`src/rtl/lc3b_types.sv`:
```
// Shared LC-3b types: datapath word, multiply/divide opcode and the
// divide-by-zero result constant.
package lc3b_types;

  typedef logic [15:0] lc3b_word;

  typedef enum logic {
    MD_MUL = 1'b0,
    MD_DIV = 1'b1
  } lc3b_mdop;

  localparam lc3b_word MD_DIV_ZERO_RESULT = 16'hFFFF;

endpackage

```
`src/rtl/mult_div_ctrl_lat_counter.sv`:
```
// Loadable down-counter that times the multiply/divide unit latency.
module md_lat_counter #(
  parameter int unsigned WIDTH = 4
) (
  input  logic             clk,
  input  logic             reset,
  input  logic             load,
  input  logic             clear,
  input  logic             dec,
  input  logic [WIDTH-1:0] load_val,
  output logic [WIDTH-1:0] cnt,
  output logic             is_one
);

  always_ff @(posedge clk or posedge reset) begin
    if (reset) begin
      cnt <= '0;
    end else if (clear) begin
      cnt <= '0;
    end else if (load) begin
      cnt <= load_val;
    end else if (dec && (cnt != '0)) begin
      cnt <= cnt - WIDTH'(1);
    end
  end

  assign is_one = (cnt == WIDTH'(1));

endmodule

```
`src/rtl/mult_div_ctrl.sv`:
```
// Sequences one MUL/DIV through the multi-cycle unit: latches operands, gates the
// unit clock-enable for its latency, captures the result and pulses done.
module mult_div_ctrl
  import lc3b_types::*;
#(
  parameter int unsigned MULT_LAT = 2,
  parameter int unsigned DIV_LAT  = 8
) (
  input  logic     clk,
  input  logic     reset,
  input  logic     req,
  input  lc3b_mdop op,
  input  lc3b_word a,
  input  lc3b_word b,
  input  logic     flush,
  input  lc3b_word unit_result,
  output logic     multi_en,
  output logic     div_en,
  output lc3b_word unit_a,
  output lc3b_word unit_b,
  output logic     stall,
  output logic     done,
  output lc3b_word result
);

  localparam int unsigned MAX_LAT = (MULT_LAT > DIV_LAT) ? MULT_LAT : DIV_LAT;
  localparam int unsigned CNT_W   = $clog2(MAX_LAT) + 1;

  typedef enum logic [1:0] {
    StIdle,
    StBusy,
    StCapture,
    StDone
  } state_e;

  state_e     state_q, state_d;
  lc3b_mdop   op_q;
  logic [CNT_W-1:0] cnt, cnt_load_val;
  logic       cnt_is_one;
  logic       cnt_load, cnt_clear, cnt_dec;
  logic       latch_ops, load_zero, capture;

  assign cnt_load_val = (op == MD_DIV) ? CNT_W'(DIV_LAT) : CNT_W'(MULT_LAT);

  md_lat_counter #(
    .WIDTH(CNT_W)
  ) u_lat_counter (
    .clk     (clk),
    .reset   (reset),
    .load    (cnt_load),
    .clear   (cnt_clear),
    .dec     (cnt_dec),
    .load_val(cnt_load_val),
    .cnt     (cnt),
    .is_one  (cnt_is_one)
  );

  always_comb begin
    state_d   = state_q;
    cnt_load  = 1'b0;
    cnt_clear = 1'b0;
    cnt_dec   = 1'b0;
    latch_ops = 1'b0;
    load_zero = 1'b0;
    capture   = 1'b0;
    multi_en  = 1'b0;
    div_en    = 1'b0;
    done      = 1'b0;

    unique case (state_q)
      StIdle: begin
        if (req && !flush) begin
          latch_ops = 1'b1;
          if (op == MD_DIV && b == '0) begin
            load_zero = 1'b1;
            state_d   = StDone;
          end else begin
            cnt_load = 1'b1;
            state_d  = StBusy;
          end
        end
      end
      StBusy: begin
        multi_en = (op_q == MD_MUL);
        div_en   = (op_q == MD_DIV);
        cnt_dec  = 1'b1;
        if (cnt_is_one) state_d = StCapture;
      end
      StCapture: begin
        capture = 1'b1;
        state_d = StDone;
      end
      StDone: begin
        done    = 1'b1;
        state_d = StIdle;
      end
      default: state_d = StIdle;
    endcase

    // Flush aborts in any state; the aborted op never writes result.
    if (flush) begin
      state_d   = StIdle;
      cnt_clear = 1'b1;
      cnt_load  = 1'b0;
      capture   = 1'b0;
      load_zero = 1'b0;
    end
  end

  assign stall = req && (state_q != StDone);

  always_ff @(posedge clk or posedge reset) begin
    if (reset) begin
      state_q <= StIdle;
      op_q    <= MD_MUL;
      unit_a  <= '0;
      unit_b  <= '0;
      result  <= '0;
    end else begin
      state_q <= state_d;
      if (latch_ops) begin
        op_q   <= op;
        unit_a <= a;
        unit_b <= b;
      end
      if (load_zero) begin
        result <= MD_DIV_ZERO_RESULT;
      end else if (capture) begin
        result <= unit_result;
      end
    end
  end

endmodule
```
`config.mk`:
```
export PLATFORM = ihp-sg13g2
export DESIGN_NAME = mult_div_ctrl
export DESIGN_NICKNAME = d
export VERILOG_FILES = /design/src/rtl/lc3b_types.sv /design/src/rtl/mult_div_ctrl_lat_counter.sv /design/src/rtl/mult_div_ctrl.sv
export SDC_FILE = /design/constraint.sdc
export NUM_CORES = 1
export LEC_CHECK = 0
export ABC_CLOCK_PERIOD_IN_PS = 1200
export BUFFER_PORTS_ARGS = -buffer_cell sg13g2_buf_2
export CAP_MARGIN = 20
export CORE_ASPECT_RATIO = 2
export CORE_MARGIN = 24
export CORE_UTILIZATION = 41
export DETAILED_ROUTE_END_ITERATION = 10
export GPL_ROUTABILITY_DRIVEN = 0
export PLACE_DENSITY = 0.72
export SETUP_SLACK_MARGIN = 0.2
export SLEW_MARGIN = 20
export SYNTH_ARGS = -nofsm -noshare
export SYNTH_HDL_FRONTEND = slang
export SYNTH_SLANG_ARGS = --single-unit
```
`constraint.sdc`:
```
create_clock -name clk -period 1.2 [get_ports clk]
set_input_delay 0.12 -clock clk [delete_from_list [all_inputs] [get_ports clk]]
set_output_delay 0.12 -clock clk [all_outputs]
set_load 0.02 [all_outputs]
```
==> results.py, run 1 <==
metrics = {
    "floorplan": {
        "num_rows": 37,
        "die_area_um2": 23400,
        "die_x_um": 121,
        "die_height_um": 194,
        "tapCellCount": 0,
        "io_pins": 105,
        "initial_utilization_pct": 42.9,
        "core_um2": 10100,
    },
    "sta": {
        "finalMaxSlewViolations": 0,
        "timing.final.crit_share_pct": 81.3,
        "slew_headroom_pct": 88.8,
        "worst_slew_pin_slew_ns": 0.280,
        "setup_viol": 0,
        "max_freq_mhz": 1030,
        "hold_viol_final": 0,
        "fin_skew_ns": 0.00269,
        "fin_tns_setup_ns": 0,
        "post-route-min-period_ns": 0.976,
        "drv_fanout": 0,
        "rsz0062_at_grt": "yes",
    },
    "layout": {
        "multi_input_area_um2": 1560,
        "regArea_um2": 2700,
        "n_antenna_cell": 0,
        "n_fill_cell": 545,
        "syn_to_final_growth_pct": 35.7,
        "final_layout_size_suffix_gt1_share_pct": 41.4,
        "final_area_um2": 5910,
        "final_nets": 380,
        "utilization_pct": 58.3,
    },
    "drt": {
        "vias": 1739,
        "wl_metal2_mm": 6.19,
        "postRouteAntennaNets": 0,
        "first_pass_iters": 4,
        "route.top_layer_used": "Metal4",
        "drtIter0Drc": 111,
        "route.metal4.wl_um": 114,
        "avgViaCountPerCell": 5.33,
        "wl_metal3_mm": 3.90,
        "drc": 0,
        "routed_wl_mm": 10.2,
        "avgRoutedWirePerCell_um": 31.3,
    },
    "clock_network": {
        "clockRootBuffer": "buf_8",
        "cts_buffer_depth": 2,
        "clkSinkCount": 55,
        "cts-htree-levels": 3,
        "ctsHoldBuffers": 0,
        "tritoncts": "done",
        "insertion_delay_ns": 0.17,
        "clkSlewWorstSetupHoldPaths_ns": 0.03,
        "cts_buffers": 9,
    },
    "critical_path": {
        "critPathTopFamily": "simple AND/OR/NAND/NOR gates",
        "crit_path_max_incr_delay_ns": 0.19,
        "required_ns": 1.25,
        "cp_cell_sequence": "or2_1 > nor3_2 > buf_8 > buf_16 > mux2_1",
        "end_kind": "register",
        "cp_max_fo": 7,
        "criticalPathCategory": "reg -> reg",
        "critPathLaunchType": "register",
        "arrival_ns": 1.03,
        "cp_slowest_cell": "dfrbpq_2",
        "critPathBufInv": 2,
    },
    "synthesis": {
        "yosysMostFrequentCell": "dfrbpq_1",
        "synth.top_cells.by_count": "dfrbpq_1, mux2_1, or2_1, inv_1, nor4_1",
        "seq_area_frac_synth_pct": 61.9,
        "syn_nets": 236,
        "synth_top_area_cell": "dfrbpq_1",
        "synth_cell_types": 22,
        "syn-instance-count": 183,
        "ys.flop_type": "dfrbpq_1",
        "synth_top_area_share_pct": 61.9,
        "syn_area_um2": 4350,
        "ys_top_cells_by_area": "dfrbpq_1, mux2_1, or2_1",
        "yosysWarningCount": 1,
        "ys_ff_latch": 55,
        "syn_area_per_cell_um2": 23.8,
    },
    "global_route": {
        "grt_max_degree": 9,
        "grt_antenna_before_repair": 0,
        "track_usage_pct": 5.97,
        "overflow": 0,
        "grt_pass1_vias": 1930,
        "grt_pass1_wl_mm": 14.5,
    },
    "placement": {
        "hpwl_mm": 8.53,
        "dpl-instance-area_um2": 5400,
        "port_buffers": 104,
    },
    "job": {
        "cap_violations": 0,
    },
    "power_and_ir_drop": {
        "p_per_area_nw_per_um2": 889,
        "leakagePower_uw": 0.306,
        "ir_drop_v": 0.00461,
        "power_uw": 5250,
    },
    "status": {
        "outcome": "finished clean",
    },
    "min_path": {
        "hp-class": "in -> reg",
    },
}
## cell type report
cell class                 count  area share, %
timing repair buffer         140           23.5
sequential                    55           45.6
multi-input combinational    113           26.4
clock buffer                   9           3.59
clock inverter                 1         0.0921
inverter                       8          0.799
## layout by cell type (no fill, tap or decap)
master / count
nand3_1: 3
buf_4: 2
nor2_1: 4
inv_2: 2
nand2b_2: 1
and3_2: 1
or3_1: 1
or2_1: 18
a21oi_1: 6
nor3_1: 5
and3_1: 1
nor2b_1: 1
a221oi_1: 2
dfrbpq_2: 1
mux2_1: 50
buf_16: 3
nor4_1: 6
buf_8: 12
buf_2: 108
nand2_1: 3
nand2_2: 1
o21ai_1: 1
inv_1: 7
dfrbpq_1: 54
or4_1: 2
buf_1: 24
and2_1: 1
nor3_2: 2
nor4_2: 2
nand2b_1: 2
## state kept, by name, indices dropped and copies added (netlist names)
register / count
unit_b: 16
state_q: 2
result: 16
op_q: 1
unit_a: 16
u_lat_counter.cnt: 4
## layer usage
layer	vias up	global-route usage (%)
Metal2	749	16.7
Metal3	14	8.13
Metal4	0	0
Metal1	976	-
Metal5	-	0
## through the flow
stage          cells  setup WS (ns)  hold slack [ns]
3_3_place_gp     301         0.0830            0.307
2_1_floorplan    183          0.217            0.173
4_1_cts          318          0.193            0.125
6_report         326          0.224            0.134
5_1_grt          326          0.152            0.117
3_5_place_dp     301         0.0463            0.308
## power by group
part | internal, uW | switching (uW) | total, uW
logic | 578 | 551 | 1130
registers | 3020 | 142 | 3160
clock network | 554 | 404 | 958
total | 4150 | 1100 | 5250
## cell families (layout without fill, tap and decap cells)
group	Yosys count	count (layout)	share of synthesized area, %
AO/OA/AOI/OAI	9	9	2.13
buffers and inverters	15	158	3.13
flip-flops	55	55	61.9
AND/OR/NAND/NOR	54	54	12.0
multiplexers	50	50	20.8
## repair_timing
action | in CTS | in global routing
cloned | 0 | 0
pin swaps | 3 | 8
endpoints found under the setup margin | 41 | 54
setup buffers | 7 | 8
endpoints found under the hold margin | 0 | 0
resized for setup | 11 | 11
## worst reg2reg max path, stage delays in order (launching register included)
cell,delay (ns)
dfrbpq_2,0.19
or2_1,0.13
nor3_2,0.15
buf_8,0.15
buf_16,0.08
mux2_1,0.15
## final timing paths
check / startpoint / endpoint / slack (ns) / cells after the start
worst max-delay path: state_q[0]$_DFFE_PP0P_ / unit_a[13]$_DFFE_PP0P_ / 0.22 / 5
worst min-delay path: a[10] / unit_a[10]$_DFFE_PP0P_ / 0.13 / 2
worst max register to register: state_q[0]$_DFFE_PP0P_ / unit_a[13]$_DFFE_PP0P_ / 0.22 / 5
worst min register to register: unit_b[7]$_DFFE_PP0P_ / unit_b[7]$_DFFE_PP0P_ / 0.32 / 1
max in group asynchronous: reset / unit_a[0]$_DFFE_PP0P_ / 0.55 / 4
min in group asynchronous: reset / unit_b[6]$_DFFE_PP0P_ / 0.20 / 2
Note: power is estimated with default switching activity, not from simulation.
==> run 2, diff against run 1 <==
--- a/config.mk
+++ b/config.mk
@@ -5,7 +5,7 @@
 export SDC_FILE = /design/constraint.sdc
 export NUM_CORES = 1
 export LEC_CHECK = 0
-export ABC_CLOCK_PERIOD_IN_PS = 1200
+export ABC_CLOCK_PERIOD_IN_PS = 1000
 export BUFFER_PORTS_ARGS = -buffer_cell sg13g2_buf_2
 export CAP_MARGIN = 20
 export CORE_ASPECT_RATIO = 2
@@ -13,7 +13,7 @@
 export CORE_UTILIZATION = 41
 export DETAILED_ROUTE_END_ITERATION = 10
 export GPL_ROUTABILITY_DRIVEN = 0
-export PLACE_DENSITY = 0.72
+export PLACE_DENSITY = 0.7
 export SETUP_SLACK_MARGIN = 0.2
 export SLEW_MARGIN = 20
 export SYNTH_ARGS = -nofsm -noshare
==> constraint.sdc (replaced) <==
create_clock -name clk -period 1 [get_ports clk]
set_input_delay 0.1 -clock clk [delete_from_list [all_inputs] [get_ports clk]]
set_output_delay 0.1 -clock clk [all_outputs]
set_load 0.02 [all_outputs]
==> results.py, run 2 (synthesized netlist as in run 1, its figures left out) <==
metrics = {
    "power_and_ir_drop": {
        "leakagePower_uw": 0.299,
        "ir_drop_v": 0.00515,
        "p_per_area_nw_per_um2": 1040,
    },
    "global_route": {
        "grt_max_degree": 9,
        "grt_pass1_wl_mm": 15.4,
        "track_usage_pct": 6.25,
        "overflow": 0,
        "grt_antenna_before_repair": 0,
        "grt_pass1_vias": 2064,
    },
    "floorplan": {
        "die_x_um": 121,
        "io_pins": 105,
        "tapCellCount": 0,
        "die_height_um": 194,
        "num_rows": 37,
        "initial_utilization_pct": 42.9,
        "core_um2": 10100,
        "die_area_um2": 23400,
    },
    "layout": {
        "mostFrequentLayoutCells": "buf_2, dfrbpq_1, mux2_1, buf_1, buf_8",
        "fin_cells": 350,
        "final_area_um2": 6230,
        "final_layout_size_suffix_gt1_share_pct": 42.6,
        "syn_to_final_growth_pct": 43.0,
        "n_antenna_cell": 0,
        "mostFrequentLayoutCell": "buf_2",
        "final_nets": 398,
        "n_fill_cell": 502,
        "top_regs": "result (16), unit_a (16), unit_b (16)",
        "utilization_pct": 61.4,
    },
    "placement": {
        "place_inst": 324,
        "port_buffers": 104,
        "hpwl_mm": 8.60,
        "dpl-instance-area_um2": 5690,
        "place_ws_ns": -0.0589,
    },
    "critical_path": {
        "end_kind": "register",
        "arrival_ns": 1.00,
        "crit_path_max_incr_delay_ns": 0.19,
        "cp_cell_sequence": "buf_1 > buf_8 > nand2b_1 > buf_1 > nor4_2 > nand2_1 > a221oi_1",
        "cp_slowest_cell": "dfrbpq_2",
        "required_ns": 1.03,
        "critPathBufInv": 3,
        "cp_max_fo": 4,
        "path_common_cell": "buf_1",
        "critPathLaunchType": "register",
        "critPathTopFamily": "simple AND/OR/NAND/NOR gates",
        "rrSetupSlack_ns": 0.04,
        "criticalPathCategory": "reg -> reg",
    },
    "clock_network": {
        "insertion_delay_ns": 0.17,
        "tritoncts": "done",
        "cts-htree-levels": 3,
        "cts_buffer_depth": 2,
        "clockRootBuffer": "buf_8",
        "clkSlewWorstSetupHoldPaths_ns": 0.03,
        "cts_buffers": 9,
        "clkSinkCount": 55,
        "ctsHoldBuffers": 0,
    },
    "sta": {
        "fin_skew_ns": 0.00204,
        "post-route-min-period_ns": 0.964,
        "finalMaxSlewViolations": 0,
        "max_freq_mhz": 1040,
        "worst_slew_pin_slew_ns": 0.238,
        "slew_headroom_pct": 90.5,
        "drv_fanout": 0,
        "hold_viol_final": 0,
        "whs_ns": 0.114,
        "rsz0062_at_grt": "yes",
        "fin_ws_ns": 0.0363,
        "timing.final.crit_share_pct": 96.4,
        "setup_viol": 0,
    },
    "drt": {
        "routed_wl_mm": 10.4,
        "first_pass_iters": 4,
        "drtIter0Drc": 108,
        "postRouteAntennaNets": 0,
        "drc": 0,
        "avgViaCountPerCell": 5.42,
        "avgRoutedWirePerCell_um": 29.7,
        "vias": 1897,
    },
    "job": {
        "cap_violations": 0,
    },
    "status": {
        "outcome": "finished clean",
    },
    "min_path": {
        "hp-class": "in -> reg",
    },
}
==> run 2: changes by cell type in the layout (fill, tap and decap cells not counted), moves of 2 or more <==
| cell | delta |
|---|---|
| dfrbpq_1 | -2 |
| buf_1 | +17 |
| nor2_2 | +2 |
| buf_8 | +7 |
| nor2_1 | -2 |
| dfrbpq_2 | +2 |
==> run 2: per-stage QoR <==
| stage | power, uW | TNS (ns) |
|---|---|---|
| 6_report | 6450 | 0 |
| 3_5_place_dp | 5190 | -0.930 |
| 2_1_floorplan | 4530 | 0 |
| 3_3_place_gp | 5170 | -0.903 |
| 5_1_grt | 6720 | -0.402 |
| 4_1_cts | 6490 | 0 |
==> run 2: path summary, 6_finish.rpt <==
| path | from | endpoint | cells after the start |
|---|---|---|---|
| min in group asynchronous | reset | unit_b[14]$_DFFE_PP0P_ | 2 |
| worst max-delay path | state_q[0]$_DFFE_PP0P_ | u_lat_counter.cnt[2]$_DFFE_PP0P_ | 7 |
| max in group asynchronous | reset | result[10]$_DFFE_PP0P_ | 4 |
| worst min register to register | unit_b[13]$_DFFE_PP0P_ | unit_b[13]$_DFFE_PP0P_ | 1 |
| worst max register to register | state_q[0]$_DFFE_PP0P_ | u_lat_counter.cnt[2]$_DFFE_PP0P_ | 7 |
| worst min-delay path | a[3] | unit_a[3]$_DFFE_PP0P_ | 2 |
==> run 2: cell type report <==
cell class	count	area, um2	area share, %
Sequential cell	55	2700	43.4
Timing Repair Buffer	158	1630	26.2
Multi-Input combinational cell	113	1590	25.5
Clock buffer	15	256	4.11
Inverter	8	49.0	0.787
Clock inverter	1	5.44	0.0874
==> run 2: repair_timing <==
| item | CTS | global route |
|---|---|---|
| setup buffers | 9 | 1 |
| pin swaps | 11 | 6 |
| resized for setup | 16 | 6 |
| endpoints found under the setup margin | 59 | 59 |
==> run 2: power breakdown <==
group / switching [uW] / internal [uW]
clock: 514 / 733
combinational: 670 / 742
sequential: 160 / 3630
==> run 2: routing by layer <==
metal | GRT usage, % | up-vias | wire length [um]
Metal2 | 16.3 | 846 | 5770
Metal4 | 0.161 | 0 | 203
Metal5 | 0 | - | 0
Metal1 | - | 1025 | -
Metal3 | 9.33 | 26 | 4410
